$ cat config.mk
export PLATFORM = asap7
export DESIGN_NAME = rice_core_id_stage
export DESIGN_NICKNAME = d
export VERILOG_FILES = /design/src/rtl/rice_core_id_stage.sv
export SDC_FILE = /design/constraint.sdc
export NUM_CORES = 2
export LEC_CHECK = 0
export BUFFER_PORTS_ARGS = -buffer_cell BUFx2_ASAP7_75t_R
export CORE_MARGIN = 0.75
export CORE_UTILIZATION = 55
export CORNER = BC
export CTS_CLUSTER_DIAMETER = 5
export DETAILED_ROUTE_END_ITERATION = 12
export PLACE_DENSITY = 0.8
export SLEW_MARGIN = 15
export SYNTH_ARGS = -nofsm -noshare
export SYNTH_HDL_FRONTEND = slang
export SYNTH_SLANG_ARGS = --single-unit
$ cat constraint.sdc
# times in ps, capacitances in fF
create_clock -name i_clk -period 5890 [get_ports i_clk]
set_input_delay 1472.5 -clock i_clk [delete_from_list [all_inputs] [get_ports i_clk]]
set_output_delay 1472.5 -clock i_clk [all_outputs]
set_load 1 [all_outputs]
$ cat src/rtl/rice_core_id_stage.sv
// rice_core_id_stage: RV32I decode stage with a 31-entry register file and one output register.
// Optional same-cycle writeback bypass: define RICE_CORE_ID_RF_BYPASS_EN.
module rice_core_id_stage #(
  parameter int unsigned XLEN = 32
) (
  input  logic            i_clk,
  input  logic            i_rst,
  input  logic            i_enable,
  input  logic            i_if_valid,
  input  logic [XLEN-1:0] i_if_pc,
  input  logic [31:0]     i_if_inst,
  output logic            o_stall,
  input  logic            i_ex_stall,
  input  logic            i_flush,
  input  logic            i_wb_valid,
  input  logic [4:0]      i_wb_rd,
  input  logic [XLEN-1:0] i_wb_value,
  output logic            o_id_valid,
  output logic [XLEN-1:0] o_id_pc,
  output logic [4:0]      o_rs1,
  output logic [4:0]      o_rs2,
  output logic [XLEN-1:0] o_rs1_value,
  output logic [XLEN-1:0] o_rs2_value,
  output logic [4:0]      o_rd,
  output logic [XLEN-1:0] o_imm_value,
  output logic [3:0]      o_alu_command,
  output logic            o_alu_src_imm,
  output logic [1:0]      o_mem_access_type,
  output logic [2:0]      o_mem_access_size,
  output logic            o_illegal
);

  localparam int unsigned NUM_REGS = 32;

  localparam logic [6:0] OPC_LUI    = 7'b0110111;
  localparam logic [6:0] OPC_OP_IMM = 7'b0010011;
  localparam logic [6:0] OPC_OP     = 7'b0110011;
  localparam logic [6:0] OPC_LOAD   = 7'b0000011;
  localparam logic [6:0] OPC_STORE  = 7'b0100011;
  localparam logic [6:0] F7_ZERO    = 7'b0000000;
  localparam logic [6:0] F7_ALT     = 7'b0100000;

  typedef enum logic [3:0] {
    ALU_NONE     = 4'd0,
    ALU_ADD      = 4'd1,
    ALU_SUB      = 4'd2,
    ALU_SLL      = 4'd3,
    ALU_SLT      = 4'd4,
    ALU_SLTU     = 4'd5,
    ALU_XOR      = 4'd6,
    ALU_SRL      = 4'd7,
    ALU_SRA      = 4'd8,
    ALU_OR       = 4'd9,
    ALU_AND      = 4'd10,
    ALU_PASS_IMM = 4'd11
  } alu_cmd_e;

  typedef enum logic [1:0] {
    MEM_NONE  = 2'd0,
    MEM_LOAD  = 2'd1,
    MEM_STORE = 2'd2
  } mem_type_e;

  logic [XLEN-1:0] rf [1:NUM_REGS-1];

  logic [6:0]      opcode;
  logic [4:0]      rd_f;
  logic [2:0]      f3;
  logic [4:0]      rs1_f;
  logic [4:0]      rs2_f;
  logic [6:0]      f7;
  logic [XLEN-1:0] imm_i;
  logic [XLEN-1:0] imm_s;
  logic [XLEN-1:0] imm_u;

  alu_cmd_e        f3_alu;
  logic [4:0]      dec_rs1;
  logic [4:0]      dec_rs2;
  logic [4:0]      dec_rd;
  logic [XLEN-1:0] dec_imm;
  alu_cmd_e        dec_alu;
  logic            dec_src_imm;
  mem_type_e       dec_mem;
  logic [2:0]      dec_size;
  logic            dec_illegal;

  logic [XLEN-1:0] rs1_rf;
  logic [XLEN-1:0] rs2_rf;
  logic [XLEN-1:0] rs1_val;
  logic [XLEN-1:0] rs2_val;
  logic            bubble;
  logic            hold_hit_rs1;
  logic            hold_hit_rs2;

  assign opcode = i_if_inst[6:0];
  assign rd_f   = i_if_inst[11:7];
  assign f3     = i_if_inst[14:12];
  assign rs1_f  = i_if_inst[19:15];
  assign rs2_f  = i_if_inst[24:20];
  assign f7     = i_if_inst[31:25];
  assign imm_i  = XLEN'($signed(i_if_inst[31:20]));
  assign imm_s  = XLEN'($signed({i_if_inst[31:25], i_if_inst[11:7]}));
  assign imm_u  = XLEN'($signed({i_if_inst[31:12], 12'b0}));

  // funct3 to ALU op shared by OP and OP-IMM; funct7[5] picks the arithmetic right shift
  always_comb begin
    f3_alu = ALU_NONE;
    case (f3)
      3'b000:  f3_alu = ALU_ADD;
      3'b001:  f3_alu = ALU_SLL;
      3'b010:  f3_alu = ALU_SLT;
      3'b011:  f3_alu = ALU_SLTU;
      3'b100:  f3_alu = ALU_XOR;
      3'b101:  f3_alu = f7[5] ? ALU_SRA : ALU_SRL;
      3'b110:  f3_alu = ALU_OR;
      default: f3_alu = ALU_AND;
    endcase
  end

  // Instruction decode; illegal encodings collapse to an inert bundle
  always_comb begin
    dec_rs1     = '0;
    dec_rs2     = '0;
    dec_rd      = '0;
    dec_imm     = '0;
    dec_alu     = ALU_NONE;
    dec_src_imm = 1'b0;
    dec_mem     = MEM_NONE;
    dec_size    = '0;
    dec_illegal = 1'b0;
    case (opcode)
      OPC_LUI: begin
        dec_rd      = rd_f;
        dec_imm     = imm_u;
        dec_alu     = ALU_PASS_IMM;
        dec_src_imm = 1'b1;
      end
      OPC_OP_IMM: begin
        dec_rs1     = rs1_f;
        dec_rd      = rd_f;
        dec_imm     = imm_i;
        dec_src_imm = 1'b1;
        dec_alu     = f3_alu;
        if (f3 == 3'b001) begin
          dec_illegal = (f7 != F7_ZERO);
        end else if (f3 == 3'b101) begin
          dec_illegal = !((f7 == F7_ZERO) || (f7 == F7_ALT));
        end
      end
      OPC_OP: begin
        dec_rs1     = rs1_f;
        dec_rs2     = rs2_f;
        dec_rd      = rd_f;
        dec_alu     = ((f3 == 3'b000) && f7[5]) ? ALU_SUB : f3_alu;
        dec_illegal = !((f7 == F7_ZERO) ||
                        ((f7 == F7_ALT) && ((f3 == 3'b000) || (f3 == 3'b101))));
      end
      OPC_LOAD: begin
        dec_rs1  = rs1_f;
        dec_rd   = rd_f;
        dec_imm  = imm_i;
        dec_mem  = MEM_LOAD;
        dec_size = f3;
      end
      OPC_STORE: begin
        dec_rs1  = rs1_f;
        dec_rs2  = rs2_f;
        dec_imm  = imm_s;
        dec_mem  = MEM_STORE;
        dec_size = f3;
      end
      default: dec_illegal = 1'b1;
    endcase
    if (dec_illegal) begin
      dec_rs1     = '0;
      dec_rs2     = '0;
      dec_rd      = '0;
      dec_imm     = '0;
      dec_alu     = ALU_NONE;
      dec_src_imm = 1'b0;
      dec_mem     = MEM_NONE;
      dec_size    = '0;
    end
  end

  // Operand read with optional writeback forwarding or hazard bubble
  always_comb begin
    rs1_rf = (dec_rs1 == '0) ? '0 : rf[dec_rs1];
    rs2_rf = (dec_rs2 == '0) ? '0 : rf[dec_rs2];
`ifdef RICE_CORE_ID_RF_BYPASS_EN
    rs1_val = (i_wb_valid && (dec_rs1 != '0) && (i_wb_rd == dec_rs1)) ? i_wb_value : rs1_rf;
    rs2_val = (i_wb_valid && (dec_rs2 != '0) && (i_wb_rd == dec_rs2)) ? i_wb_value : rs2_rf;
    bubble  = 1'b0;
`else
    rs1_val = rs1_rf;
    rs2_val = rs2_rf;
    bubble  = i_if_valid && i_wb_valid && (i_wb_rd != '0) &&
              ((i_wb_rd == dec_rs1) || (i_wb_rd == dec_rs2));
`endif
  end

  assign o_stall      = i_ex_stall || (bubble && !i_rst);
  assign hold_hit_rs1 = i_wb_valid && (i_wb_rd != '0) && (i_wb_rd == o_rs1);
  assign hold_hit_rs2 = i_wb_valid && (i_wb_rd != '0) && (i_wb_rd == o_rs2);

  always_ff @(posedge i_clk or posedge i_rst) begin
    if (i_rst) begin
      for (int i = 1; i < NUM_REGS; i++) begin
        rf[i] <= '0;
      end
    end else if (i_wb_valid && (i_wb_rd != '0)) begin
      rf[i_wb_rd] <= i_wb_value;
    end
  end

  // Output bundle: flush beats stall; a held bundle still tracks writebacks to its sources
  always_ff @(posedge i_clk or posedge i_rst) begin
    if (i_rst) begin
      o_id_valid        <= 1'b0;
      o_id_pc           <= '0;
      o_rs1             <= '0;
      o_rs2             <= '0;
      o_rs1_value       <= '0;
      o_rs2_value       <= '0;
      o_rd              <= '0;
      o_imm_value       <= '0;
      o_alu_command     <= '0;
      o_alu_src_imm     <= 1'b0;
      o_mem_access_type <= '0;
      o_mem_access_size <= '0;
      o_illegal         <= 1'b0;
    end else if (!i_enable || i_flush) begin
      o_id_valid <= 1'b0;
    end else if (!o_stall) begin
      o_id_valid        <= i_if_valid;
      o_id_pc           <= i_if_pc;
      o_rs1             <= dec_rs1;
      o_rs2             <= dec_rs2;
      o_rs1_value       <= rs1_val;
      o_rs2_value       <= rs2_val;
      o_rd              <= dec_rd;
      o_imm_value       <= dec_imm;
      o_alu_command     <= dec_alu;
      o_alu_src_imm     <= dec_src_imm;
      o_mem_access_type <= dec_mem;
      o_mem_access_size <= dec_size;
      o_illegal         <= dec_illegal;
    end else begin
      if (!i_ex_stall) begin
        o_id_valid <= 1'b0;
      end
      if (hold_hit_rs1) begin
        o_rs1_value <= i_wb_value;
      end
      if (hold_hit_rs2) begin
        o_rs2_value <= i_wb_value;
      end
    end
  end

endmodule

$ cat asap7_excerpts/config.mk
# Some lines of asap7/config.mk
# A value set with ?= is a default, which the design's own settings replace.
export DONT_USE_CELLS          = *x1p*_ASAP7* *xp*_ASAP7*
export DONT_USE_CELLS          += SDF* ICG*
export IO_PLACER_H             ?= M4
export IO_PLACER_V             ?= M5
export PLACE_DENSITY ?= 0.60
export MIN_ROUTING_LAYER       ?= M2
export MIN_CLK_ROUTING_LAYER   ?= M4
export MAX_ROUTING_LAYER       ?= M7
$ cat asap7_excerpts/tech.lef
# Some lines of asap7/lef/asap7_tech_1x_201209.lef
LAYER M1
  TYPE ROUTING ;
  DIRECTION VERTICAL ;
  PITCH 0.036 ;
  WIDTH 0.018 ;
END M1
LAYER M2
  TYPE ROUTING ;
  DIRECTION HORIZONTAL ;
  WIDTH 0.018 ;
  PITCH 0.045 0.036 ;
END M2
LAYER M3
  TYPE ROUTING ;
  DIRECTION VERTICAL ;
  PITCH 0.036 ;
  WIDTH 0.018 ;
END M3
LAYER M4
  TYPE ROUTING ;
  DIRECTION HORIZONTAL ;
  PITCH 0.048 ;
  WIDTH 0.024 ;
END M4
LAYER M5
  TYPE ROUTING ;
  DIRECTION VERTICAL ;
  PITCH 0.048 ;
  WIDTH 0.024 ;
END M5
LAYER M6
  TYPE ROUTING ;
  DIRECTION HORIZONTAL ;
  PITCH 0.064 ;
  WIDTH 0.032 ;
END M6
LAYER M7
  TYPE ROUTING ;
  DIRECTION VERTICAL ;
  PITCH 0.064 ;
  WIDTH 0.032 ;
  TYPE ROUTING ;
  DIRECTION VERTICAL ;
END M7
# Some lines of asap7/lef/asap7sc7p5t_28_R_1x_220121a.lef
SITE asap7sc7p5t
  CLASS CORE ;
  SIZE 0.054 BY 0.270 ;
END asap7sc7p5t
$ cat asap7_excerpts/setRC.tcl
# Some lines of asap7/setRC.tcl
# kohm/um and fF/um, for estimates until the routed wires are extracted.
set_layer_rc -layer M2 -resistance 4.62311E-02 -capacitance 1.84542E-01
set_layer_rc -layer M3 -resistance 3.63251E-02 -capacitance 1.53955E-01
set_layer_rc -layer M4 -resistance 2.03083E-02 -capacitance 1.89434E-01
set_layer_rc -layer M5 -resistance 1.93005E-02 -capacitance 1.71593E-01
set_layer_rc -layer M6 -resistance 1.18619E-02 -capacitance 1.76146E-01
set_layer_rc -layer M7 -resistance 1.25311E-02 -capacitance 1.47030E-01
set_wire_rc -signal -resistance 3.23151E-02 -capacitance 1.73323E-01
set_wire_rc -clock -resistance 5.13971E-02 -capacitance 1.44549E-01
$ cat asap7_excerpts/cells.lib
/* Parts of the Liberty data used for synthesis and timing (excerpt, values as in the source).
   Cells: for some kinds of gate, the type with the most total area after synthesis. It also covers
   part of the worst setup path after synthesis. Some of that path's arcs have their delay table, in
   full. Where several tables fit an arc's edges, the slowest sets its delay; tables that set no
   delay on this path are left out. Units and nominal conditions, the same in each file, are given
   once. Everything else is left out. */
/* asap7/lib/NLDM/asap7sc7p5t_AO_RVT_FF_nldm_211120.lib.gz */
library (asap7sc7p5t_AO_RVT_FF_nldm_211120) {
  delay_model : table_lookup;
  capacitive_load_unit (1,ff);
  leakage_power_unit : "1pW";
  time_unit : "1ps";
  voltage_unit : "1V";
  nom_temperature : 0;
  nom_voltage : 0.77;
  operating_conditions (PVT_0P77V_0C) {
    process : 1;
    temperature : 0;
    voltage : 0.77;
  }
  lu_table_template (delay_template_7x7_x1) {
    variable_1 : input_net_transition;
    variable_2 : total_output_net_capacitance;
  }
  cell (AO21x1_ASAP7_75t_R) {
    area : 0.08748;
    leakage_power () {
      value : 82.0151;
    }
    pin (Y) {
      direction : output;
      function : "(A1 * A2) + (B)";
      max_capacitance : 46.08;
      timing () {
        related_pin : "B";
        timing_sense : positive_unate;
        timing_type : combinational;
        when : "(!A1 * !A2)";
        cell_rise (delay_template_7x7_x1) {
          index_1 ("5, 10, 20, 40, 80, 160, 320");
          index_2 ("0.72, 1.44, 2.88, 5.76, 11.52, 23.04, 46.08");
          values ( \
            "10.2726, 12.3332, 16.2365, 23.8536, 38.9718, 69.1263, 129.402", \
            "11.7421, 13.8004, 17.704, 25.3305, 40.4572, 70.6168, 130.895", \
            "13.9219, 16.0041, 19.9422, 27.5835, 42.7127, 72.8894, 133.163", \
            "16.762, 18.8426, 22.7584, 30.4465, 45.6138, 75.7924, 136.085", \
            "20.3234, 22.4501, 26.346, 33.9816, 49.1843, 79.4534, 139.773", \
            "24.5568, 26.8216, 30.7665, 38.3579, 53.554, 83.8917, 144.314", \
            "28.9059, 31.4675, 35.6355, 43.2874, 58.4894, 88.7782, 149.117" \
          );
        }
      }
    }
    pin (A1) {
      direction : input;
      capacitance : 0.620008;
    }
    pin (A2) {
      direction : input;
      capacitance : 0.634173;
    }
    pin (B) {
      direction : input;
      capacitance : 0.634463;
    }
  }
}
/* asap7/lib/NLDM/asap7sc7p5t_OA_RVT_FF_nldm_211120.lib.gz */
library (asap7sc7p5t_OA_RVT_FF_nldm_211120) {
  lu_table_template (delay_template_7x7_x1) {
    variable_1 : input_net_transition;
    variable_2 : total_output_net_capacitance;
  }
  cell (OA21x2_ASAP7_75t_R) {
    area : 0.10206;
    leakage_power () {
      value : 118.393;
    }
    pin (Y) {
      direction : output;
      function : "(A1 * B) + (A2 * B)";
      max_capacitance : 92.16;
    }
    pin (A1) {
      direction : input;
      capacitance : 0.618357;
    }
    pin (A2) {
      direction : input;
      capacitance : 0.64849;
    }
    pin (B) {
      direction : input;
      capacitance : 0.636321;
    }
  }
  cell (OA31x2_ASAP7_75t_R) {
    area : 0.2187;
    pin (Y) {
      direction : output;
      function : "(A1 * B1) + (A2 * B1) + (A3 * B1)";
      max_capacitance : 92.16;
      timing () {
        related_pin : "A3";
        timing_sense : positive_unate;
        timing_type : combinational;
        cell_rise (delay_template_7x7_x1) {
          index_1 ("5, 10, 20, 40, 80, 160, 320");
          index_2 ("1.44, 2.88, 5.76, 11.52, 23.04, 46.08, 92.16");
          values ( \
            "18.4112, 21.1719, 25.6701, 33.7745, 49.1873, 79.6632, 140.47", \
            "19.6394, 22.3431, 26.8892, 34.9914, 50.4238, 80.8895, 141.703", \
            "22.4587, 25.1474, 29.6834, 37.7863, 53.2123, 83.6895, 144.502", \
            "26.8276, 29.5638, 34.2378, 42.4194, 57.8266, 88.2905, 149.084", \
            "32.8139, 35.6547, 40.3114, 48.556, 64.0676, 94.7412, 155.465", \
            "41.1337, 44.2029, 49.0589, 57.3058, 72.8448, 103.516, 164.637", \
            "52.8685, 56.3086, 61.6793, 70.2997, 85.9016, 116.49, 177.548" \
          );
        }
      }
    }
    pin (A1) {
      direction : input;
      capacitance : 0.976859;
    }
    pin (A2) {
      direction : input;
      capacitance : 0.981166;
    }
    pin (A3) {
      direction : input;
      capacitance : 1.15869;
    }
    pin (B1) {
      direction : input;
      capacitance : 0.556164;
    }
  }
}
/* asap7/lib/NLDM/asap7sc7p5t_SIMPLE_RVT_FF_nldm_211120.lib.gz */
library (asap7sc7p5t_SIMPLE_RVT_FF_nldm_250407) {
  cell (NAND2x1_ASAP7_75t_R) {
    area : 0.08748;
    cell_leakage_power : 73.0228;
    leakage_power () {
      value : 73.0228;
    }
    pin (Y) {
      direction : output;
      function : "(!A) + (!B)";
      max_capacitance : 46.08;
    }
    pin (A) {
      direction : input;
      capacitance : 1.07898;
    }
    pin (B) {
      direction : input;
      capacitance : 1.08055;
    }
  }
}
/* asap7/lib/NLDM/asap7sc7p5t_SEQ_RVT_FF_nldm_220123.lib */
library (asap7sc7p5t_SEQ_RVT_FF_nldm_220123) {
  cell (DFFASRHQNx1_ASAP7_75t_R) {
    area : 0.37908;
    leakage_power () {
      value : 190.671;
    }
    pin (QN) {
      direction : output;
      function : "IQN";
      max_capacitance : 46.08;
    }
    pin (CLK) {
      direction : input;
      capacitance : 0.503152;
    }
    pin (D) {
      direction : input;
      capacitance : 0.623429;
    }
    pin (RESETN) {
      direction : input;
      capacitance : 0.802909;
    }
    pin (SETN) {
      direction : input;
      capacitance : 1.16446;
    }
    ff (IQN,IQNN) {
      clear : "!SETN";
      clocked_on : "CLK";
      next_state : "!D";
      preset : "!RESETN";
    }
  }
}
* Use of the excerpt's cells after synthesis
** Instances and area
- DFFASRHQNx1 :: count 1147, total area 434.805 um^2
- OA21x2 :: count 1178, total area 120.227 um^2
- NAND2x1 :: count 1022, total area 89.405 um^2
- AO21x1 :: count 779, total area 68.147 um^2
- OA31x2 :: count 10, total area 2.187 um^2
- other types (36) :: count 3269, total area 317.334 um^2
- all cells :: count 7405, total area 1032.104 um^2

* Cell delays on the worst setup path before layout
Ideal clock, no wire load.
** Start of the path
- Path type :: input to output
- Arrival at the input port :: 1472.5 ps
** Arcs
- INVx1 :: arc A -> Y, edge in and out rise -> fall, slew at the input 0.0 ps, fanout 1148, load 919.28 fF, cell delay 2125.2 ps, arrival at the output 3597.7 ps
- NAND3x1 :: arc B -> Y, edge in and out fall -> rise, slew at the input 4475.4 ps, fanout 2, load 1.24 fF, cell delay 535.2 ps, arrival at the output 4132.8 ps
- AO21x1 :: arc B -> Y, edge in and out rise -> rise, slew at the input 472.7 ps, fanout 1, load 1.16 fF, cell delay 34.8 ps, arrival at the output 4167.6 ps
- OA31x2 :: arc A3 -> Y, edge in and out rise -> rise, slew at the input 16.7 ps, fanout 4, load 3.58 fF, cell delay 25.3 ps, arrival at the output 4192.9 ps
- NAND2x1 :: arc B -> Y, edge in and out rise -> fall, slew at the input 16.0 ps, fanout 3, load 1.96 fF, cell delay 10.5 ps, arrival at the output 4203.4 ps
- BUFx3 :: arc A -> Y, edge in and out fall -> fall, slew at the input 14.3 ps, fanout 10, load 6.20 fF, cell delay 19.8 ps, arrival at the output 4223.2 ps
- BUFx3 :: arc A -> Y, edge in and out fall -> fall, slew at the input 13.6 ps, fanout 10, load 10.81 fF, cell delay 23.4 ps, arrival at the output 4246.6 ps
** End of the path
- Data arrival time :: 4246.6 ps
- Data required time :: 4417.5 ps
- Setup slack :: 170.9 ps

==> flow_metrics.py <==
metrics = {
    "run_status": {
        "outcome": "finished with violations",
        "violations": "slew limit",
    },
    "power_and_ir_drop": {
        "leakagePower_uw": 0.650,
        "power.density_nw_per_um2": 1020,
        "irDropWorstVdd_uv": 717,
    },
    "final_layout": {
        "instances_no_fill": 8764,
        "fill_cells": 8881,
        "layout_common_cells": "OA21x2, DFFASRHQNx1, TIEHIx1",
        "fin_nets": 8346,
        "final_common_cell": "OA21x2",
        "antenna_cells": 0,
        "areaGrowthSynthToFinish_pct": 11.9,
        "drive_above_1_share_pct": 29.8,
        "utilization_pct": 61.7,
    },
    "drt": {
        "first_pass_iters": 5,
        "viasPerCell": 10.0,
        "route.detailed.drc": 0,
        "drt_first_iter_violations": 3193,
        "via_count": 87804,
        "post_drt_wl_per_cell_um": 3.98,
        "wl_um": 34900,
        "ant_nets": 0,
    },
    "sta": {
        "slew_headroom_pct": -23.2,
        "fmax_ghz": 0.300,
        "slew_viol_final": 34,
        "fin_tns_setup_ps": 0,
        "min_period_over_period_pct": 56.7,
        "holdWs_ps": 38.9,
        "rsz0062_at_grt": "false",
        "hold_violations": 0,
        "tightest_slew_ps": 394,
        "setup_viol": 0,
        "fin_skew_ps": 13.0,
        "post-route-min-period_ps": 3337,
    },
    "clocking": {
        "root_buffer": "BUFx16f",
        "cts_tree": "done",
        "h-tree-depth": 4,
        "cts_buffers": 155,
        "cts_setup_buffers": 0,
        "insertion_delay_ps": 98,
        "cts_hold_buf": 0,
        "cts.reportedPaths.clkPinSlew_ps": 10,
        "clock_sinks": 1147,
        "cts_resized": 0,
        "cts_buffer_depth": 3,
    },
    "die": {
        "dieWidth_um": 44.8,
        "num_rows": 160,
        "core_sq_um": 1870,
        "io_pins": 264,
        "die_h_um": 44.8,
        "initial_core_util_pct": 55.2,
        "dieArea_sq_um": 2010,
    },
    "global_routing": {
        "overflow": 0,
        "grt_pass1_vias": 73947,
        "grt_max_degree": 138,
        "grt_pass1_wl_um": 48800,
        "grt.total_usage_pct": 20.1,
    },
    "setup_path": {
        "crit_type": "primary input to primary output",
        "startpoint_type": "primary input",
        "endpoint_kind": "primary output",
        "cp_data_arrival_time_ps": 1865,
        "crit_path_max_fanout": 79,
        "required_ps": 4418,
    },
    "place": {
        "dp.cells": 8478,
        "place_hpwl_um": 19300,
        "place_congestion": 0.620,
        "portBuffers": 263,
    },
    "synthesis": {
        "synthFlopType": "DFFASRHQNx1",
        "ys_seq_elements": 1147,
        "async_flop_share_pct": 100,
        "synth_warnings": 1,
        "yosys.cell_types.count": 41,
        "syn_inst": 7405,
        "syn_area_per_cell_sq_um": 0.139,
        "syn_area_sq_um": 1030,
        "ys_seq_area_share_pct": 42.1,
    },
    "run": {
        "maxCapViolCount": 0,
    },
    "min_path": {
        "min_path_type": "flop to flop",
    },
}
-- final cells by class --
class	instances	area (sq um)	area share [%]
timing repair buffer	376	31.2	2.70
clock buffer	197	76.7	6.64
inverter	245	10.7	0.930
clock inverter	85	13.7	1.18
multi-input combinational	5166	526	45.6
tie	1147	50.2	4.34
tap	401	11.7	1.01
sequential	1147	435	37.6
-- per-stage QoR --
stage                     cell area, sq um  power (uW)  setup slack, ps
final                                 1160        1180             2553
after global routing                  1160        1200             2549
after CTS                             1150        1180             2556
after detailed placement              1060         613             2555
after global placement                1060         610             2555
after floorplan                       1080         619              171
-- registers in the layout, indices dropped and copies added, names as in the netlist --
register / count
o_rs1: 5
o_rd: 5
o_id_valid: 1
o_mem_access_type: 2
o_rs1_value: 32
o_id_pc: 32
o_imm_value: 32
rf: 992
o_rs2_value: 32
o_mem_access_size: 3
o_alu_command: 4
o_illegal: 1
o_rs2: 5
o_alu_src_imm: 1
-- per-layer routing --
layer / vias to the layer above / wire length [um] / track usage (%)
M1: 27163 / - / -
M2: 46570 / 8710 / 43.7
M3: 12206 / 15900 / 38.4
M4: 1690 / 8180 / 10.8
M5: 161 / 1830 / 6.33
M6: 14 / 190 / 0.326
M7: - / 82 / 0.396
-- cell usage after synthesis, drive strengths merged (13+ instances only) --
master,n,share of area (%)
AND2,206,1.8
AND3,523,4.4
AND4,121,1.2
AO21,779,6.6
AO22,110,1.4
AO221,369,5.2
AO32,57,0.64
AOI21,97,1.1
AOI211,16,0.27
AOI22,59,0.83
BUF,846,6.1
DFFASRHQN,1147,42
INV,245,1.0
NAND2,1022,8.7
NOR2,32,0.28
OA21,1178,12
OA211,229,2.6
OA22,52,0.73
OA33,13,0.18
OAI21,24,0.27
OR2,61,0.52
OR3,141,1.2
OR4,25,0.25
-- cell families (layout without fill, tap and decap cells) --
group | Yosys count | count (layout) | share of synthesized area, %
AO/OA/AOI/OAI | 3014 | 3014 | 32.1
XOR/XNOR | 13 | 13 | 0.202
buffers and inverters | 1091 | 903 | 7.16
flip-flops | 1147 | 1147 | 42.1
other | 1 | 1147 | 0.00424
AND/OR/NAND/NOR | 2139 | 2139 | 18.4
-- report_power, final --
| group | switching [uW] | internal [uW] |
|---|---|---|
| clock network | 164 | 403 |
| registers | 55.2 | 345 |
| logic | 90.1 | 125 |
-- critical path: stages --
cell     delay, ps
BUFx2           25
NAND2x1         15
OR4x1           33
AO21x2          59
BUFx3           62
AND4x1          29
OR4x1           24
OR4x1           42
NAND2x2         44
BUFx2           25
-- worst paths after layout --
path,start,end,slack [ps],depth (start not counted)
max in group asynchronous,i_rst,rf[578]$_DFFE_PP0P_,4084,6
min reg2reg,o_rs2_value[23]$_DFFE_PP0P_,o_rs2_value[23]$_DFFE_PP0P_,39,1
max,i_if_inst[5],o_stall,2553,10
min in group asynchronous,i_rst,o_id_pc[11]$_DFFE_PP0P_,1389,2
min,o_rs2_value[23]$_DFFE_PP0P_,o_rs2_value[23]$_DFFE_PP0P_,39,1
max reg2reg,o_rs1[4]$_DFFE_PP0P_,o_rs1_value[12]$_DFFE_PP0P_,5511,7
Power figures use the tool's default switching activity.
